**src/rtl/fetch_unit_if.sv**
```systemverilog
`default_nettype none
// ============================================================================
// Module      : fetch_unit_if
// Description : Instruction-memory, decode handoff and control bundle for
//               the fetch stage. Signal names are as seen from fetch_unit.
// Revision    : 1.0 - initial release
// ============================================================================
interface fetch_unit_if;
    logic        o_imem_ren;
    logic [31:0] o_imem_raddr;
    logic        i_imem_rvalid;
    logic [31:0] i_imem_rdata;
    logic        o_inst_valid;
    logic [31:0] o_inst;
    logic [31:0] o_inst_pc;
    logic [31:0] o_nxt_pc;
    logic        i_inst_ready;
    logic        i_redirect;
    logic [31:0] i_redirect_pc;
    logic        i_halt;
    logic        o_halted;

    modport master (
        output o_imem_ren,
        output o_imem_raddr,
        input  i_imem_rvalid,
        input  i_imem_rdata,
        output o_inst_valid,
        output o_inst,
        output o_inst_pc,
        output o_nxt_pc,
        input  i_inst_ready,
        input  i_redirect,
        input  i_redirect_pc,
        input  i_halt,
        output o_halted
    );

    modport slave (
        input  o_imem_ren,
        input  o_imem_raddr,
        output i_imem_rvalid,
        output i_imem_rdata,
        input  o_inst_valid,
        input  o_inst,
        input  o_inst_pc,
        input  o_nxt_pc,
        output i_inst_ready,
        output i_redirect,
        output i_redirect_pc,
        output i_halt,
        input  o_halted
    );
endinterface
`default_nettype wire

```
**src/rtl/fetch_unit.sv**
```systemverilog
`default_nettype none
// ============================================================================
// Module      : fetch_unit
// Description : PC owner and instruction fetcher with a small in-order FIFO
//               towards decode. Optional counters under FETCH_STATS_EN.
// Revision    : 1.0 - initial release
// ============================================================================
module fetch_unit #(
    parameter logic [31:0] RESET_ADDR = 32'h0000_0000,
    parameter int unsigned BUF_DEPTH  = 2
) (
    input  wire logic    i_clk,
    input  wire logic    i_rst,
    fetch_unit_if.master if_bus
`ifdef FETCH_STATS_EN
    ,
    output logic [31:0]  o_fetch_cnt,
    output logic [31:0]  o_squash_cnt
`endif
);

    localparam int unsigned        c_ptr_w   = (BUF_DEPTH > 1) ? $clog2(BUF_DEPTH) : 1;
    localparam int unsigned        c_cnt_w   = c_ptr_w + 1;
    localparam logic [c_cnt_w-1:0] c_depth   = c_cnt_w'(BUF_DEPTH);
    localparam logic [c_cnt_w-1:0] c_cnt_one = c_cnt_w'(1);
    localparam logic [c_ptr_w-1:0] c_ptr_one = c_ptr_w'(1);

    typedef enum logic [0:0] {
        S_RUN  = 1'b0,
        S_HALT = 1'b1
    } state_t;

    state_t             r_state;
    logic [31:0]        r_pc;
    logic [31:0]        r_req_pc;
    logic               r_outstanding;
    logic               r_squash;
    logic               r_halted;
    logic [c_ptr_w-1:0] r_wr_ptr;
    logic [c_ptr_w-1:0] r_rd_ptr;
    logic [c_cnt_w-1:0] r_cnt;
    logic [31:0]        r_buf_inst [BUF_DEPTH];
    logic [31:0]        r_buf_pc   [BUF_DEPTH];

    logic               w_run;
    logic               w_head_valid;
    logic               w_pop;
    logic               w_resp;
    logic               w_push;
    logic               w_issue;
    logic [c_cnt_w-1:0] w_cnt_next;

    // Responses are only meaningful while a request is in flight.
    assign w_run        = (r_state == S_RUN);
    assign w_head_valid = w_run && (r_cnt != '0);
    assign w_pop        = w_head_valid && if_bus.i_inst_ready;
    assign w_resp       = if_bus.i_imem_rvalid && r_outstanding;
    assign w_push       = w_run && w_resp && !r_squash
                          && !if_bus.i_redirect && !if_bus.i_halt;
    assign w_cnt_next   = r_cnt + (w_push ? c_cnt_one : '0) - (w_pop ? c_cnt_one : '0);

    // A new request must find a free slot once its response lands.
    assign w_issue = !i_rst && w_run && !if_bus.i_redirect && !if_bus.i_halt
                     && (!r_outstanding || w_resp) && (w_cnt_next < c_depth);

    always_ff @(posedge i_clk) begin
        if (i_rst) begin
            r_state       <= S_RUN;
            r_pc          <= RESET_ADDR;
            r_req_pc      <= RESET_ADDR;
            r_outstanding <= 1'b0;
            r_squash      <= 1'b0;
            r_halted      <= 1'b0;
            r_wr_ptr      <= '0;
            r_rd_ptr      <= '0;
            r_cnt         <= '0;
        end else begin
            case (r_state)
                S_RUN: begin
                    if (if_bus.i_halt) begin
                        r_state       <= S_HALT;
                        r_halted      <= 1'b1;
                        r_outstanding <= 1'b0;
                        r_squash      <= 1'b0;
                        r_wr_ptr      <= '0;
                        r_rd_ptr      <= '0;
                        r_cnt         <= '0;
                    end else if (if_bus.i_redirect) begin
                        r_pc          <= if_bus.i_redirect_pc;
                        r_outstanding <= r_outstanding && !w_resp;
                        r_squash      <= r_outstanding && !w_resp;
                        r_wr_ptr      <= '0;
                        r_rd_ptr      <= '0;
                        r_cnt         <= '0;
                    end else begin
                        if (w_issue) begin
                            r_pc          <= r_pc + 32'd4;
                            r_req_pc      <= r_pc;
                            r_outstanding <= 1'b1;
                        end else if (w_resp) begin
                            r_outstanding <= 1'b0;
                        end
                        if (w_resp) begin
                            r_squash <= 1'b0;
                        end
                        if (w_push) begin
                            r_wr_ptr <= r_wr_ptr + c_ptr_one;
                        end
                        if (w_pop) begin
                            r_rd_ptr <= r_rd_ptr + c_ptr_one;
                        end
                        r_cnt <= w_cnt_next;
                    end
                end
                S_HALT: begin
                    r_halted <= 1'b1;
                end
                default: begin
                    r_state <= S_HALT;
                end
            endcase
        end
    end

    // Storage carries no reset; occupancy alone qualifies the head.
    always_ff @(posedge i_clk) begin
        if (w_push) begin
            r_buf_inst[r_wr_ptr] <= if_bus.i_imem_rdata;
            r_buf_pc[r_wr_ptr]   <= r_req_pc;
        end
    end

    assign if_bus.o_imem_ren   = w_issue;
    assign if_bus.o_imem_raddr = {r_pc[31:2], 2'b00};
    assign if_bus.o_inst_valid = w_head_valid;
    assign if_bus.o_inst       = w_head_valid ? r_buf_inst[r_rd_ptr] : 32'd0;
    assign if_bus.o_inst_pc    = w_head_valid ? r_buf_pc[r_rd_ptr] : 32'd0;
    assign if_bus.o_nxt_pc     = w_head_valid ? (r_buf_pc[r_rd_ptr] + 32'd4) : 32'd0;
    assign if_bus.o_halted     = r_halted;

`ifdef FETCH_STATS_EN
    logic               w_discard;
    logic [c_cnt_w-1:0] w_flushed;

    // Flushed entries exclude the head handed off in the redirect cycle.
    assign w_discard = w_run && w_resp && !if_bus.i_halt
                       && (r_squash || if_bus.i_redirect);
    assign w_flushed = (w_run && if_bus.i_redirect && !if_bus.i_halt)
                       ? (r_cnt - (w_pop ? c_cnt_one : '0)) : '0;

    always_ff @(posedge i_clk) begin
        if (i_rst) begin
            o_fetch_cnt  <= 32'd0;
            o_squash_cnt <= 32'd0;
        end else if (w_run) begin
            o_fetch_cnt  <= o_fetch_cnt + 32'(w_pop);
            o_squash_cnt <= o_squash_cnt + 32'(w_discard) + 32'(w_flushed);
        end
    end
`endif

endmodule
`default_nettype wire

```
**src/flat_wrapper.sv**
```systemverilog
// flat-port wrapper written by rule: the top's interface ports become plain ports
module fetch_unit_flat 
#(
    parameter logic [31:0] RESET_ADDR = 32'h0000_0000,
    parameter int unsigned BUF_DEPTH  = 2
)
  (i_clk, i_rst, if_bus_o_imem_ren, if_bus_o_imem_raddr, if_bus_i_imem_rvalid, if_bus_i_imem_rdata, if_bus_o_inst_valid, if_bus_o_inst, if_bus_o_inst_pc, if_bus_o_nxt_pc, if_bus_i_inst_ready, if_bus_i_redirect, if_bus_i_redirect_pc, if_bus_i_halt, if_bus_o_halted);
  fetch_unit_if if_bus_i ();
  input  wire logic i_clk;
  input  wire logic i_rst;
  output wire logic [$bits(if_bus_i.o_imem_ren)-1:0] if_bus_o_imem_ren;
  output wire logic [$bits(if_bus_i.o_imem_raddr)-1:0] if_bus_o_imem_raddr;
  input wire logic [$bits(if_bus_i.i_imem_rvalid)-1:0] if_bus_i_imem_rvalid;
  input wire logic [$bits(if_bus_i.i_imem_rdata)-1:0] if_bus_i_imem_rdata;
  output wire logic [$bits(if_bus_i.o_inst_valid)-1:0] if_bus_o_inst_valid;
  output wire logic [$bits(if_bus_i.o_inst)-1:0] if_bus_o_inst;
  output wire logic [$bits(if_bus_i.o_inst_pc)-1:0] if_bus_o_inst_pc;
  output wire logic [$bits(if_bus_i.o_nxt_pc)-1:0] if_bus_o_nxt_pc;
  input wire logic [$bits(if_bus_i.i_inst_ready)-1:0] if_bus_i_inst_ready;
  input wire logic [$bits(if_bus_i.i_redirect)-1:0] if_bus_i_redirect;
  input wire logic [$bits(if_bus_i.i_redirect_pc)-1:0] if_bus_i_redirect_pc;
  input wire logic [$bits(if_bus_i.i_halt)-1:0] if_bus_i_halt;
  output wire logic [$bits(if_bus_i.o_halted)-1:0] if_bus_o_halted;
  assign if_bus_o_imem_ren = if_bus_i.o_imem_ren;
  assign if_bus_o_imem_raddr = if_bus_i.o_imem_raddr;
  assign if_bus_i.i_imem_rvalid = if_bus_i_imem_rvalid;
  assign if_bus_i.i_imem_rdata = if_bus_i_imem_rdata;
  assign if_bus_o_inst_valid = if_bus_i.o_inst_valid;
  assign if_bus_o_inst = if_bus_i.o_inst;
  assign if_bus_o_inst_pc = if_bus_i.o_inst_pc;
  assign if_bus_o_nxt_pc = if_bus_i.o_nxt_pc;
  assign if_bus_i.i_inst_ready = if_bus_i_inst_ready;
  assign if_bus_i.i_redirect = if_bus_i_redirect;
  assign if_bus_i.i_redirect_pc = if_bus_i_redirect_pc;
  assign if_bus_i.i_halt = if_bus_i_halt;
  assign if_bus_o_halted = if_bus_i.o_halted;
  fetch_unit #(.RESET_ADDR(RESET_ADDR), .BUF_DEPTH(BUF_DEPTH)) u_core (.i_clk(i_clk), .i_rst(i_rst), .if_bus(if_bus_i));
endmodule
```
**config.mk**
```make
export PLATFORM = asap7
export DESIGN_NAME = fetch_unit_flat
export DESIGN_NICKNAME = d
export VERILOG_FILES = /design/src/rtl/fetch_unit_if.sv /design/src/rtl/fetch_unit.sv /design/src/flat_wrapper.sv
export SDC_FILE = /design/constraint.sdc
export NUM_CORES = 1
export LEC_CHECK = 0
export ABC_AREA = 1
export BUFFER_PORTS_ARGS = -buffer_cell BUFx2_ASAP7_75t_R
export CAP_MARGIN = 10
export CORE_MARGIN = 1
export CORE_UTILIZATION = 30
export CORNER = BC
export DETAILED_ROUTE_END_ITERATION = 8
export GPL_TIMING_DRIVEN = 0
export PLACE_DENSITY = 0.53
export SETUP_SLACK_MARGIN = 2.0
export SYNTH_ARGS = -nofsm -noshare
export SYNTH_HDL_FRONTEND = slang
export SYNTH_SLANG_ARGS = --single-unit
```
**constraint.sdc**
```tcl
# times in ps, capacitances in fF
create_clock -name i_clk -period 410 [get_ports i_clk]
set_clock_uncertainty 10 [all_clocks]
set_input_delay 102.5 -clock i_clk [delete_from_list [all_inputs] [get_ports i_clk]]
set_output_delay 102.5 -clock i_clk [all_outputs]
set_load 2 [all_outputs]
```
**asap7_excerpts/config.mk**
```make
# Excerpt of asap7/config.mk
# The design's config.mk overrides what is set with ?=.
export DONT_USE_CELLS          = *x1p*_ASAP7* *xp*_ASAP7*
export DONT_USE_CELLS          += SDF* ICG*
export MIN_ROUTING_LAYER       ?= M2
export MIN_CLK_ROUTING_LAYER   ?= M4
export MAX_ROUTING_LAYER       ?= M7
```
**asap7_excerpts/tech.lef**
```lef
# Excerpt of asap7/lef/asap7_tech_1x_201209.lef
LAYER M1
  TYPE ROUTING ;
  DIRECTION VERTICAL ;
  PITCH 0.036 ;
  WIDTH 0.018 ;
END M1
LAYER M2
  TYPE ROUTING ;
  DIRECTION HORIZONTAL ;
  WIDTH 0.018 ;
  PITCH 0.045 0.036 ;
END M2
LAYER M3
  TYPE ROUTING ;
  DIRECTION VERTICAL ;
  PITCH 0.036 ;
  WIDTH 0.018 ;
END M3
LAYER M4
  TYPE ROUTING ;
  DIRECTION HORIZONTAL ;
  PITCH 0.048 ;
  WIDTH 0.024 ;
END M4
LAYER M5
  TYPE ROUTING ;
  DIRECTION VERTICAL ;
  PITCH 0.048 ;
  WIDTH 0.024 ;
END M5
LAYER M6
  TYPE ROUTING ;
  DIRECTION HORIZONTAL ;
  PITCH 0.064 ;
  WIDTH 0.032 ;
END M6
LAYER M7
  TYPE ROUTING ;
  DIRECTION VERTICAL ;
  PITCH 0.064 ;
  WIDTH 0.032 ;
  TYPE ROUTING ;
  DIRECTION VERTICAL ;
END M7
# Excerpt of asap7/lef/asap7sc7p5t_28_R_1x_220121a.lef
SITE asap7sc7p5t
  CLASS CORE ;
  SIZE 0.054 BY 0.270 ;
END asap7sc7p5t
```
**asap7_excerpts/setRC.tcl**
```tcl
# Excerpt of asap7/setRC.tcl
# kohm/um and fF/um, for estimates until the routed wires are extracted.
set_layer_rc -layer M2 -resistance 4.62311E-02 -capacitance 1.84542E-01
set_layer_rc -layer M3 -resistance 3.63251E-02 -capacitance 1.53955E-01
set_layer_rc -layer M4 -resistance 2.03083E-02 -capacitance 1.89434E-01
set_layer_rc -layer M5 -resistance 1.93005E-02 -capacitance 1.71593E-01
set_layer_rc -layer M6 -resistance 1.18619E-02 -capacitance 1.76146E-01
set_layer_rc -layer M7 -resistance 1.25311E-02 -capacitance 1.47030E-01
set_wire_rc -signal -resistance 3.23151E-02 -capacitance 1.73323E-01
set_wire_rc -clock -resistance 5.13971E-02 -capacitance 1.44549E-01
```
**asap7_excerpts/cells.lib**
```liberty
/* An excerpt, not the whole library; the values are those that the flow read. Cells: for some kinds
   of gate, the type with the most instances after synthesis of run 1. Some cells of the worst setup
   path after layout of run 1 are included. Delay tables are given for some arcs of that path, cut
   to the rows and columns near its slews and loads. All files have the units and conditions of the
   first. Other cells, attributes and tables are omitted. */
/* asap7/lib/NLDM/asap7sc7p5t_AO_RVT_FF_nldm_211120.lib.gz */
library (asap7sc7p5t_AO_RVT_FF_nldm_211120) {
  delay_model : table_lookup;
  capacitive_load_unit (1,ff);
  leakage_power_unit : "1pW";
  time_unit : "1ps";
  voltage_unit : "1V";
  input_threshold_pct_fall : 50;
  input_threshold_pct_rise : 50;
  nom_temperature : 0;
  nom_voltage : 0.77;
  output_threshold_pct_fall : 50;
  output_threshold_pct_rise : 50;
  slew_lower_threshold_pct_fall : 10;
  slew_lower_threshold_pct_rise : 10;
  slew_upper_threshold_pct_fall : 90;
  slew_upper_threshold_pct_rise : 90;
  operating_conditions (PVT_0P77V_0C) {
    process : 1;
    temperature : 0;
    voltage : 0.77;
  }
  cell (AO21x1_ASAP7_75t_R) {
    area : 0.08748;
    leakage_power () {
      value : 82.0151;
    }
    pin (Y) {
      direction : output;
      function : "(A1 * A2) + (B)";
      max_capacitance : 46.08;
    }
    pin (A1) {
      direction : input;
      capacitance : 0.620008;
    }
    pin (A2) {
      direction : input;
      capacitance : 0.634173;
    }
    pin (B) {
      direction : input;
      capacitance : 0.634463;
    }
  }
}
/* asap7/lib/NLDM/asap7sc7p5t_OA_RVT_FF_nldm_211120.lib.gz */
library (asap7sc7p5t_OA_RVT_FF_nldm_211120) {
  lu_table_template (delay_template_7x7_x1) {
    variable_1 : input_net_transition;
    variable_2 : total_output_net_capacitance;
  }
  cell (OAI21x1_ASAP7_75t_R) {
    area : 0.11664;
    pin (Y) {
      direction : output;
      function : "(!A1 * !A2) + (!B)";
      max_capacitance : 46.08;
      timing () {
        related_pin : "A1";
        timing_sense : negative_unate;
        timing_type : combinational;
        cell_fall (delay_template_7x7_x1) {
          index_1 ("5, 10, 20, 40");
          index_2 ("2.88, 5.76");
          values ( \
            "10.2493, 16.0363", \
            "11.2231, 17.0461", \
            "12.9308, 18.9553", \
            "15.4485, 22.4005" \
          );
        }
      }
    }
    pin (A1) {
      direction : input;
      capacitance : 1.23921;
    }
    pin (A2) {
      direction : input;
      capacitance : 1.07892;
    }
    pin (B) {
      direction : input;
      capacitance : 1.37889;
    }
  }
}
/* asap7/lib/NLDM/asap7sc7p5t_SIMPLE_RVT_FF_nldm_211120.lib.gz */
library (asap7sc7p5t_SIMPLE_RVT_FF_nldm_250407) {
  lu_table_template (delay_template_7x7) {
    variable_1 : input_net_transition;
    variable_2 : total_output_net_capacitance;
  }
  cell (AND2x2_ASAP7_75t_R) {
    area : 0.08748;
    pin (Y) {
      direction : output;
      function : "(A * B)";
      max_capacitance : 92.16;
      timing () {
        related_pin : "A";
        timing_sense : positive_unate;
        timing_type : combinational;
        cell_fall (delay_template_7x7) {
          index_1 ("5, 10, 20, 40");
          index_2 ("1.44, 2.88");
          values ( \
            "14.7889, 17.0451", \
            "16.4898, 18.7461", \
            "19.8157, 22.0731", \
            "25.0816, 27.4386" \
          );
        }
      }
    }
    pin (A) {
      direction : input;
      capacitance : 0.565527;
    }
    pin (B) {
      direction : input;
      capacitance : 0.577011;
    }
  }
  cell (NAND2x1_ASAP7_75t_R) {
    area : 0.08748;
    pin (Y) {
      direction : output;
      function : "(!A) + (!B)";
      max_capacitance : 46.08;
      timing () {
        related_pin : "B";
        timing_sense : negative_unate;
        timing_type : combinational;
        cell_rise (delay_template_7x7) {
          index_1 ("10, 20, 40");
          index_2 ("1.44, 2.88, 5.76, 11.52");
          values ( \
            "9.91639, 13.8902, 21.6295, 36.8554", \
            "12.84, 17.2648, 25.0184, 40.2995", \
            "16.99, 22.7989, 31.8865, 47.2529" \
          );
        }
      }
    }
    pin (A) {
      direction : input;
      capacitance : 1.07898;
    }
    pin (B) {
      direction : input;
      capacitance : 1.08055;
    }
  }
  cell (NOR2x1_ASAP7_75t_R) {
    area : 0.08748;
    cell_leakage_power : 45.8729;
    leakage_power () {
      value : 45.8729;
    }
    pin (Y) {
      direction : output;
      function : "(!A * !B)";
      max_capacitance : 46.08;
    }
    pin (A) {
      direction : input;
      capacitance : 1.08944;
    }
    pin (B) {
      direction : input;
      capacitance : 1.10419;
    }
  }
}
/* asap7/lib/NLDM/asap7sc7p5t_SEQ_RVT_FF_nldm_220123.lib */
library (asap7sc7p5t_SEQ_RVT_FF_nldm_220123) {
  lu_table_template (delay_template_7x7) {
    variable_1 : input_net_transition;
    variable_2 : total_output_net_capacitance;
  }
  cell (DFFHQNx1_ASAP7_75t_R) {
    area : 0.2916;
    leakage_power () {
      value : 150.698;
    }
    pin (QN) {
      direction : output;
      function : "IQN";
      max_capacitance : 46.08;
    }
    pin (CLK) {
      direction : input;
      capacitance : 0.52201;
    }
    pin (D) {
      direction : input;
      capacitance : 0.62135;
    }
    ff (IQN,IQNN) {
      clocked_on : "CLK";
      next_state : "!D";
    }
  }
  cell (DFFHQNx2_ASAP7_75t_R) {
    area : 0.30618;
    pin (QN) {
      direction : output;
      function : "IQN";
      max_capacitance : 92.16;
      timing () {
        related_pin : "CLK";
        timing_sense : non_unate;
        timing_type : rising_edge;
        cell_rise (delay_template_7x7) {
          index_1 ("10, 20");
          index_2 ("2.88, 5.76, 11.52");
          values ( \
            "44.7913, 50.9558, 60.8703", \
            "47.3786, 53.5183, 63.422" \
          );
        }
      }
    }
    pin (CLK) {
      direction : input;
      capacitance : 0.521959;
    }
    pin (D) {
      direction : input;
      capacitance : 0.621553;
    }
    ff (IQN,IQNN) {
      clocked_on : "CLK";
      next_state : "!D";
    }
  }
}
```
* The excerpt's cells in the synthesized netlist of run 1 *
instances and area
  cell type         count  area of all instances (sq um)
  NOR2x1            239    20.908
  DFFHQNx1          201    58.612
  AO21x1            189    16.534
  NAND2x1           175    15.309
  AND2x2            133    11.635
  OAI21x1           125    14.580
  other types (28)  454    37.646
  total             1516   175.222

* Cell delays on the worst setup path of the routed design of run 1 *
Extracted parasitics: loads include the wires, and delays are computed at the effective capacitance, not at the whole load.

start of the path
  path kind = register to output
  clock arrival at the launching flip-flop = 59.5 ps

arcs
  cell type  arc      edge in and out  wire delay to the input (ps)  slew at the input (ps)  load (fF)  arc delay (ps)  output arrival (ps)
  DFFHQNx2   CLK->QN  rise->rise       0.0                           13.0                    4.53       48.9            108.3
  BUFx6f     A->Y     rise->rise       0.5                           26.3                    16.20      20.6            129.5
  BUFx12f    A->Y     rise->rise       5.5                           27.7                    8.82       17.6            152.6
  OAI21x1    A1->Y    rise->fall       0.4                           10.0                    4.02       13.0            166.0
  NAND2x2    A->Y     fall->rise       1.1                           24.5                    5.68       19.8            186.9
  BUFx6f     A->Y     rise->rise       0.6                           25.1                    2.59       16.0            203.5
  NOR3x2     C->Y     rise->fall       0.2                           6.5                     7.76       17.5            221.2
  NAND2x1    B->Y     fall->rise       1.4                           29.4                    3.16       20.5            243.1
  NOR2x1     A->Y     rise->fall       0.4                           26.2                    2.12       16.1            259.6
  AND2x2     A->Y     fall->fall       0.4                           18.8                    1.13       18.9            278.9
  NOR2x1     B->Y     fall->rise       0.0                           6.6                     0.61       6.1             285.0
  BUFx2      A->Y     rise->rise       0.0                           7.5                     2.18       14.7            299.8

end of the path
  data arrival time = 299.9 ps
  data required time = 297.5 ps
  slack = -2.4 ps

==> metrics.txt, run 1 <==
core region area 580 um^2; number of sinks on the clock net 201; total length of routed wires 4440 um; post-synthesis compound-gate area fraction 0.228; clock power share 0.339; area share of the largest cell type after synthesis 0.334; #FFs+latches synth 201; worst slew slack as a fraction of its limit 0.795; category of the most critical setup path register to output pin; instance count of the mapped netlist 1516; pwr/cell area 7940 nW/um^2; Critical Path AT 300 ps; height of the die 26.2 um; gate family responsible for the most delay along the worst path simple AND/OR/NAND/NOR gates; switching power of the nets 436 uW; class of the tightest hold or removal check register to register; GRT Resource Usage Total 0.0767; # rows 89; clock buffer depth 3; post-route worst setup slack -2.44 ps; clock insertion delay at the later pin of the skew report 62 ps; TritonCTS Buffers 13; cell internal power dissipation 1190 uW; Worst Path Buf+Inv 4; root cell of the clock tree BUFx8; total vias in the final route 12800; main combinational cell family by area after synthesis simple AND/OR/NAND/NOR gates; M3 wire length 2040 um; f_max 2420 MHz; largest cells by area after synthesis DFFHQNx1 33%, NOR2x1 12%, AO21x1 9.4%; most frequently used flop master after synthesis DFFHQNx1; part of the total power dissipated in combinational logic 0.153; Total Nets Final 1835; largest net degree at the start of global routing 25; Simple-Gate Fraction of Synth Area 0.342; most common library cell in the layout ignoring fill and taps BUFx2; reported leakage power 0.140 uW; highest-count cells in the layout ignoring fill and taps 281 x BUFx2, 237 x NOR2x1, 200 x DFFHQNx1; RSZ-0062 raised after global routing yes; wire length of the first global-routing pass 6600 um; Max stage delay on crit path 49 ps; ratio of routed vias to standard cells 6.56; # setup viols final 7; count of final max-slew check failures 0; number of hold violations in the final report 0; die outline area 685 um^2; final total negative setup slack -7.59 ps; Boundary Pins 201; Maximum Capacitance Violations 0; minimum hold slack 25.8 ps; cts-stage hold buffer count 0; maximum ir drop on the vdd rail 0.00323 V; post-synthesis share of cell area spent on xor and xnor gates 0.00641; fraction of the core area covered by cells at the end of the flow 0.353; via count of the first global-routing pass 12000; crit start category register; x dimension of the die 26.2 um; gr ovfl total 0; Buffers on Ports 198; synthesized cell area 175 um^2; area share of fa/ha/maj cells after synthesis 0; number of instances in the placed design 1893; worst slack at placement 10.7 ps; starting utilization of the core area 0.302; TritonCTS clock tree done; antenna violation net count after detailed routing 0; DR pass1 iterations 4; Final period util 1.01; area growth from synthesis to final layout 16.8%; post-detailed-route DRC marker count 0; fraction of power consumed by sequential logic 0.507; register clock-pin slew on the reported worst setup and hold paths 13 ps; critical path peak fanout 7; Detail Placement HPWL 3480 um; Final Non-Filler Cells 1948; syn avg cell area 0.116 um^2; CP max-delay cell DFFHQNx2; worst-path cell chain BUFx6f > BUFx12f > OAI21x1 > NAND2x2 > BUFx6f > NOR3x2 > NAND2x1 > NOR2x1 > AND2x2 > NOR2x1 > BUFx2; synth warn 1; data required time at the worst endpoint 298 ps; WL M2 1960 um; Avg WL per Cell 2.28 um; Diodes inserted 0; cell accounting for the most synthesized area DFFHQNx1; Fillers 2899; Switching Share 0.268; RD Place Congestion 0.554; run status complete, but fails checks; sequential area share after synthesis 0.334; Synth async-reset ratio 0; violations in the final reports negative setup slack; Final Critical Period 412 ps; wire length on M4 258 um; nature of the critical path endpoint output pin; DR iter-0 viols 147; fraction of layout cells with a size suffix above 1 0.349; number of H-tree levels 1; slew of the pin with the lowest slew margin 65.5 ps; count of cell types in the netlist 34
[Yosys cell counts (all sizes together) (7+ instances only)]
master    n
DFFHQN  201
AND2    134
AO21    189
NOR2    268
AND3     46
BUF     117
OAI21   125
AOI21    29
OR2       9
NAND2   178
XOR2      7
OA21     44
INV     144
[cell type report]
cell class,count,area (um^2),area share
multi-input cells,1053,102,0.499
flip-flops and latches,201,58.6,0.287
repair buffers,233,17.8,0.0872
plain buffers,117,9.86,0.0482
inverters,144,6.42,0.0314
well taps,178,5.19,0.0254
clock buffers,17,4.11,0.0201
clock inverters,3,0.306,0.00150
tie cells,2,0.0875,0.000428
[flip-flops by register name, indices dropped and copies added, names as in the netlist, named ones only]
register	count
u_core.r_squash	1
u_core.r_cnt	2
u_core.if_bus.o_halted	1
u_core.r_wr_ptr	1
u_core.r_state	1
u_core.r_rd_ptr	1
u_core.r_buf_inst	64
u_core.r_pc	32
u_core.r_buf_pc	64
u_core.r_req_pc	32
u_core.r_outstanding	1
[final timing paths]
check                          end  slack [ps]  depth (start not counted)                from
min          u_core.r_buf_pc[1][9]          26                          1  u_core.r_req_pc[9]
min reg2reg  u_core.r_buf_pc[1][9]          26                          1  u_core.r_req_pc[9]
max reg2reg        u_core.r_pc[31]         138                         10      u_core.r_pc[2]
max            if_bus_o_nxt_pc[26]          -2                         11            register
[timing repair]
| action | CTS | global route |
|---|---|---|
| endpoints found under the setup margin | 41 | 25 |
| gates resized for setup | 18 | 36 |
| pin swaps | 14 | 30 |
| setup buffers | 15 | 17 |
| gates cloned | 0 | 3 |
[logic make-up after synthesis]
group | Yosys count
xor gates and xnor gates | 7
buffers and inverters | 261
AOI/OAI and AO/OA | 394
and+or+nand+nor | 652
other | 1
DFF | 201
[stage by stage]
stage	power (uW)	area [um^2]
final	1630	205
after detailed placement	1100	195
after CTS	1640	201
after global routing	1670	205
after floorplan	1040	175
after global placement	1090	195
[worst register-to-register path: cells and delay by family, from the launching register on]
family,cells,stage delay [ps]
buffers and inverters,1,33
and+or+nand+nor,7,150
DFF,1,49
AOI/OAI and AO/OA,2,21
[per-layer routing]
| layer | global-route usage | vias to the layer above | share of wire |
|---|---|---|---|
| M7 | 0 | - | 0 |
| M6 | 0 | 0 | 0 |
| M5 | 0.0210 | 2 | 0.041 |
| M4 | 0.0142 | 131 | 0.058 |
| M3 | 0.148 | 473 | 0.46 |
| M2 | 0.191 | 6919 | 0.44 |
| M1 | - | 5252 | - |
[power groups by stage]
stage | logic (uW) | clock network, uW | registers (uW)
2_1_floorplan | 197 | 0 | 844
3_3_place_gp | 245 | 0 | 849
3_5_place_dp | 246 | 0 | 849
4_1_cts | 250 | 560 | 826
5_1_grt | 262 | 578 | 826
6_report | 249 | 552 | 825
(Power assumes the default switching activity.)
==> run 2: changes to the inputs <==
--- a/config.mk
+++ b/config.mk
@@ -13,7 +13,7 @@
 export CORNER = BC
 export DETAILED_ROUTE_END_ITERATION = 8
 export GPL_TIMING_DRIVEN = 0
-export PLACE_DENSITY = 0.53
+export PLACE_DENSITY_LB_ADDON = 0.08
 export SETUP_SLACK_MARGIN = 2.0
 export SYNTH_ARGS = -nofsm -noshare
 export SYNTH_HDL_FRONTEND = slang
==> metrics.txt, run 2 (synthesized netlist as in run 1, its figures left out) <==
Buffers on Ports 198 (unchanged); cts-stage hold buffer count 0 (unchanged); pwr/cell area 8450 nW/um^2 (+6.3%); post-route design area 205 um^2 (+0.40%); # rows 89 (unchanged); starting utilization of the core area 0.302 (unchanged); most frequent CP cell NOR2x1; Detail Placement HPWL 3600 um (+3.3%); clock insertion delay at the later pin of the skew report 64 ps (+3 ps); post-detailed-route DRC marker count 0 (unchanged); Hold Startpoint u_core.r_req_pc[24]; worst slew slack as a fraction of its limit 0.787 (-0.00843); number of sinks on the clock net 201 (unchanged); largest registers in the final layout u_core.r_buf_inst: 64 flops, u_core.r_buf_pc: 64 flops; total length of routed wires 4560 um (+2.7%); maximum ir drop on the vdd rail 0.00288 V (-11%); Worst Path Buf+Inv 3 (-1); crit start category register; run status complete, but fails checks; ratio of routed vias to standard cells 6.48 (-1.2%); data required time at the worst endpoint 298 ps (about the same); Critical Path AT 302 ps (+2 ps); height of the die 26.2 um (unchanged); worst reg2reg setup slack 134 ps (-4 ps); wire length of the first global-routing pass 6830 um (+3.5%); post-route worst setup slack -4.33 ps (-1.89 ps); reported leakage power 0.140 uW (+0.20%); category of the most critical setup path register to output pin; count of final max-slew check failures 0 (unchanged); Boundary Pins 201 (unchanged); # setup viols final 13 (+6); x dimension of the die 26.2 um (unchanged); TritonCTS Buffers 14 (+1); number of hold violations in the final report 0 (unchanged); total vias in the final route 12600 (-1.2%); number of instances in the placed design 1893 (unchanged); DR iter-0 viols 100 (-32%); Diodes inserted 0 (unchanged); Max stage delay on crit path 44 ps (-5 ps); most common library cell in the layout ignoring fill and taps BUFx2; gr ovfl total 0 (unchanged); Total Nets Final 1833 (-0.11%); total placed instance area 195 um^2 (unchanged); worst-path cell chain BUFx6f > BUFx6f > OAI21x1 > AND2x2 > NAND2x1 > NOR2x1 > NAND2x2 > NOR2x1 > NOR2x1 > AOI21x1 > BUFx2; via count of the first global-routing pass 12100 (+1.3%); gate family responsible for the most delay along the worst path simple AND/OR/NAND/NOR gates; GRT Resource Usage Total 0.0805 (+0.00377); Cells on Worst Hold Path 1 (unchanged); number of H-tree levels 1 (unchanged); nature of the critical path endpoint output pin; Final period util 1.01 (+0.00462); class of the tightest hold or removal check register to register; antenna violation net count after detailed routing 0 (unchanged); Final Critical Period 414 ps (+1.89 ps); violations in the final reports negative setup slack; clock buffer depth 3 (unchanged); RD Place Congestion 0.567 (+2.4%); area growth from synthesis to final layout 17.2%; core region area 580 um^2 (unchanged); Final Non-Filler Cells 1949 (+0.051%); DR pass1 iterations 4 (unchanged); largest net degree at the start of global routing 23 (-8.0%); Overall Power 1730 uW (+6.8%); fraction of layout cells with a size suffix above 1 0.348 (-0.000761); slew of the pin with the lowest slew margin 68.2 ps (+2.70 ps); launch point of the worst reg-to-reg path u_core.r_pc[2]; root cell of the clock tree BUFx8; RSZ-0062 raised after global routing yes; end of the worst register-to-register path u_core.r_pc[31]; critical path peak fanout 10 (+3); register clock-pin slew on the reported worst setup and hold paths 14 ps (about the same); die outline area 685 um^2 (unchanged); r2r worst-path depth 10 (unchanged); TritonCTS clock tree done; Worst Hold End u_core.r_buf_pc[1][24]; Avg WL per Cell 2.34 um (+2.7%); Maximum Capacitance Violations 0 (unchanged); highest-count cells in the layout ignoring fill and taps 284 x BUFx2, 237 x NOR2x1, 201 x DFFHQNx1; CP max-delay cell DFFHQNx1; f_max 2410 MHz (-0.46%); minimum hold slack 24.4 ps (-1.44 ps)
run 2: cell types whose count changed in the layout (fill, tap and decap cells not counted), moves of 2 or more:
cell     change
AND2x2       +2
AND2x4       -2
BUFx16f      +2
BUFx2        +3
BUFx3        -8
BUFx6f       +4
INVx3        +2
INVx5        -2
run 2: per-layer routing:
metal  wire length [um]  track usage
M7                    0            0
M6                    0            0
M5                  147       0.0171
M4                  275       0.0196
M3                 2050        0.153
M2                 2090        0.202
run 2: how the worst max path moves through the flow:
stage	startpoint	end	slack, ps	cells past startpoint
after floorplan	if_bus_i_redirect	if_bus_o_imem_ren	68	8
after global placement	if_bus_i_halt	if_bus_o_imem_ren	7	10
after detailed placement	if_bus_i_halt	if_bus_o_imem_ren	7	10
after CTS	register	if_bus_o_nxt_pc[29]	-9	12
after global routing	register	if_bus_o_nxt_pc[31]	-18	13
final	register	if_bus_o_nxt_pc[24]	-4	11
run 2: final cells by class:
cell class	count	area [um^2]
clock buffers	20	5.28
multi-input cells	1053	102
well taps	178	5.19
clock inverters	4	0.627
tie cells	2	0.0875
repair buffers	230	17.6
flip-flops and latches	201	58.6
fillers	2998	375
plain buffers	117	9.71
inverters	144	6.43
run 2: through the flow:
stage,utilization,TNS (ps),setup WS [ps]
2_1_floorplan,-,0,68.4
3_3_place_gp,0.336,0,7.08
3_5_place_dp,0.336,0,6.71
4_1_cts,0.352,-74.1,-8.93
5_1_grt,0.354,-276,-18.1
6_report,0.354,-27.9,-4.33
run 2: repair_timing:
action | 4_1_cts | 5_1_grt
hold endpoints to repair | 0 | 0
pin swaps | 8 | 15
gates resized for setup | 33 | 6
setup buffers | 21 | 11
setup endpoints to repair | 58 | 34
run 2: power by group:
| part | switching, uW | leakage (uW) | internal (uW) |
|---|---|---|---|
| sequential | 30.4 | 0.0303 | 794 |
| clock | 298 | 0.00554 | 364 |
| combinational | 132 | 0.104 | 116 |
run 2: worst reg2reg max path, delay by kind of cell, from the launching register on:
family	cells	stage delay, ps
compound gates	2	21
buf+inv	1	30
flops	1	50
simple gates	7	153
==> run 3: changes to the inputs <==
--- a/config.mk
+++ b/config.mk
@@ -5,9 +5,9 @@
 export SDC_FILE = /design/constraint.sdc
 export NUM_CORES = 1
 export LEC_CHECK = 0
-export ABC_AREA = 1
 export BUFFER_PORTS_ARGS = -buffer_cell BUFx2_ASAP7_75t_R
 export CAP_MARGIN = 10
+export CORE_ASPECT_RATIO = 1.4
 export CORE_MARGIN = 1
 export CORE_UTILIZATION = 30
 export CORNER = BC
==> metrics.txt, run 3 <==
most frequently used flop master after synthesis DFFHQNx1; Boundary Pins 201 (unchanged); area share of the largest cell type after synthesis 0.376 (+0.0416); cell accounting for the most synthesized area DFFHQNx1; fraction of layout cells with a size suffix above 1 0.451 (+0.103); count of final max-slew check failures 0 (unchanged); syn avg cell area 0.123 um^2 (+6.0%); total length of routed wires 4390 um (-3.8%); register clock-pin slew on the reported worst setup and hold paths 13 ps (about the same); pwr/cell area 10200 nW/um^2 (+21%); root cell of the clock tree BUFx8; launch point of the worst reg-to-reg path u_core.r_pc[4]; number of hold violations in the final report 0 (unchanged); maximum ir drop on the vdd rail 0.00351 V (+22%); post-route design area 186 um^2 (-9.3%); worst slew slack as a fraction of its limit 0.762 (-0.0245); Worst Hold End u_core.r_buf_pc[1][22]; synth warn 1 (unchanged); Fillers 2673 (-11%); number of H-tree levels 1 (unchanged); die outline area 616 um^2 (-10%); crit start category register; Synth async-reset ratio 0 (unchanged); total vias in the final route 12000 (-5.0%); ratio of routed vias to standard cells 6.96 (+7.4%); r2r worst-path depth 7 (-3); end of the worst register-to-register path u_core.r_pc[29]; largest cells by area after synthesis DFFHQNx1 38%, NAND2x1 7.1%, AO21x1 6.7%; slew of the pin with the lowest slew margin 76.0 ps (+7.84 ps); RD Place Congestion 0.549 (-3.2%); post-detailed-route DRC marker count 0 (unchanged); highest-count cells in the layout ignoring fill and taps 291 x BUFx2, 200 x DFFHQNx1, 126 x NAND2x1; core region area 514 um^2 (-11%); wire length of the first global-routing pass 6480 um (-5.1%); DR iter-0 viols 237 (+140%); data required time at the worst endpoint 298 ps (about the same); clock insertion delay at the later pin of the skew report 63 ps (-2 ps); Final period util 1.06 (+0.0459); DR pass1 iterations 4 (unchanged); class of the tightest hold or removal check register to register; Maximum Capacitance Violations 0 (unchanged); Overall Power 1900 uW (+9.2%); starting utilization of the core area 0.303 (+0.00123); number of sinks on the clock net 201 (unchanged); Critical Path AT 321 ps (+19 ps); critical path peak fanout 7 (-3); gr ovfl total 0 (unchanged); instance count of the mapped netlist 1272 (-16%); TritonCTS Buffers 13 (-1); reported leakage power 0.133 uW (-4.8%); Hold Startpoint u_core.r_buf_pc[1][22]; Total Nets Final 1590 (-13%); nature of the critical path endpoint output pin; x dimension of the die 21.3 um (-19%); most used standard cells in the synthesized netlist 201 x DFFHQNx1, 126 x NAND2x1, 120 x AO21x1, 120 x BUFx2, 110 x AND2x2; RSZ-0062 raised after global routing yes; category of the most critical setup path register to output pin; Diodes inserted 0 (unchanged); WL M2 1920 um (-8.2%); GRT Resource Usage Total 0.0840 (+0.00350); fraction of the core area covered by cells at the end of the flow 0.362 (+0.00824); Detail Placement HPWL 3370 um (-6.3%); antenna violation net count after detailed routing 0 (unchanged); #FFs+latches synth 201 (unchanged); height of the die 29.0 um (+11%); area growth from synthesis to final layout 19.5%; most common library cell in the layout ignoring fill and taps BUFx2; sequential area share after synthesis 0.376 (+0.0416); M3 wire length 2100 um (+2.5%); Avg WL per Cell 2.55 um (+8.8%); most frequent cell after synthesis DFFHQNx1; via count of the first global-routing pass 11000 (-8.8%); worst reg2reg setup slack 119 ps (-15 ps); violations in the final reports negative setup slack; clock buffer depth 3 (unchanged); cts-stage hold buffer count 0 (unchanged); largest net degree at the start of global routing 24 (+4.3%); wire length on M4 251 um (-8.7%); # setup viols final 21 (+8); Buffers on Ports 197 (-0.51%); count of cell types in the netlist 36 (+5.9%); f_max 2310 MHz (-4.3%); largest registers in the final layout u_core.r_buf_inst: 64 flops, u_core.r_buf_pc: 64 flops; TritonCTS clock tree done; total placed instance area 176 um^2 (-9.7%); Cells on Worst Hold Path 1 (unchanged); run status complete, but fails checks; Final Critical Period 433 ps (+18.8 ps); post-route worst setup slack -23.1 ps (-18.8 ps); # rows 99 (+11%); synthesized cell area 156 um^2 (-11%)
run 3: where the power goes:
group / internal [uW] / total [uW] / switching [uW]
sequential: 837 / 893 / 55.6
clock: 297 / 572 / 275
combinational: 240 / 431 / 191
total: 1370 / 1900 / 521
run 3: worst max path at each step:
| stage | startpoint | to | slack [ps] |
|---|---|---|---|
| 3_3_place_gp | if_bus_i_imem_rvalid | if_bus_o_imem_ren | -0.2 |
| 4_1_cts | register | if_bus_o_nxt_pc[25] | -26 |
| 5_1_grt | register | if_bus_o_nxt_pc[29] | -33 |
| 3_5_place_dp | if_bus_i_imem_rvalid | if_bus_o_imem_ren | 0.4 |
| 6_report | register | if_bus_o_nxt_pc[25] | -23 |
| 2_1_floorplan | if_bus_i_redirect | if_bus_o_imem_ren | 40 |
run 3: kinds of logic after synthesis:
group	synth area share
compound gates	0.257
xor+xnor	0.0124
buf+inv	0.0921
flops	0.376
other cells	0.000281
simple gates	0.262
run 3: cell type report:
type / instances / area (um^2) / area share
multi-input combinational: 836 / 83.7 / 0.450
clock inverter: 2 / 0.423 / 0.00227
tap: 198 / 5.77 / 0.0310
timing repair buffer: 232 / 18.0 / 0.0965
sequential: 201 / 58.6 / 0.315
buffer: 129 / 10.5 / 0.0565
inverter: 105 / 4.68 / 0.0251
clock buffer: 19 / 4.42 / 0.0237
tie: 2 / 0.0875 / 0.000470
run 3: timing repair:
item,4_1_cts,5_1_grt
gates resized for setup,55,23
endpoints found under the setup margin,75,69
setup buffers,29,6
pin swaps,19,16
run 3: per-stage QoR:
step,hold WS [ps],setup TNS [ps],std cells,setup WS [ps]
final,25.8,-328,1724,-23.1
after global routing,26.4,-672,1724,-33.3
after CTS,25.8,-433,1718,-25.7
after detailed placement,26.0,0,1668,0.362
after global placement,25.6,-0.232,1668,-0.232
after floorplan,24.7,0,1273,40.2
run 3: routing by layer:
metal / part of all wire / vias to the layer above / global-route usage
M4: 0.057 / 95 / 0.0187
M7: 0 / - / 0
M6: 0 / 0 / 0
M3: 0.48 / 509 / 0.172
M5: 0.027 / 0 / 0.0180
M2: 0.44 / 6615 / 0.199
M1: - / 4777 / -
run 3: critical path, cell delays in order (launching register included):
cell      delay, ps
DFFHQNx2         48
BUFx6f           19
BUFx6f           13
NOR3x2           10
AOI21x1          10
OR5x1            37
BUFx6f           16
OR4x2            34
BUFx6f           17
OR4x1            28
NAND2x1           9
BUFx3            15
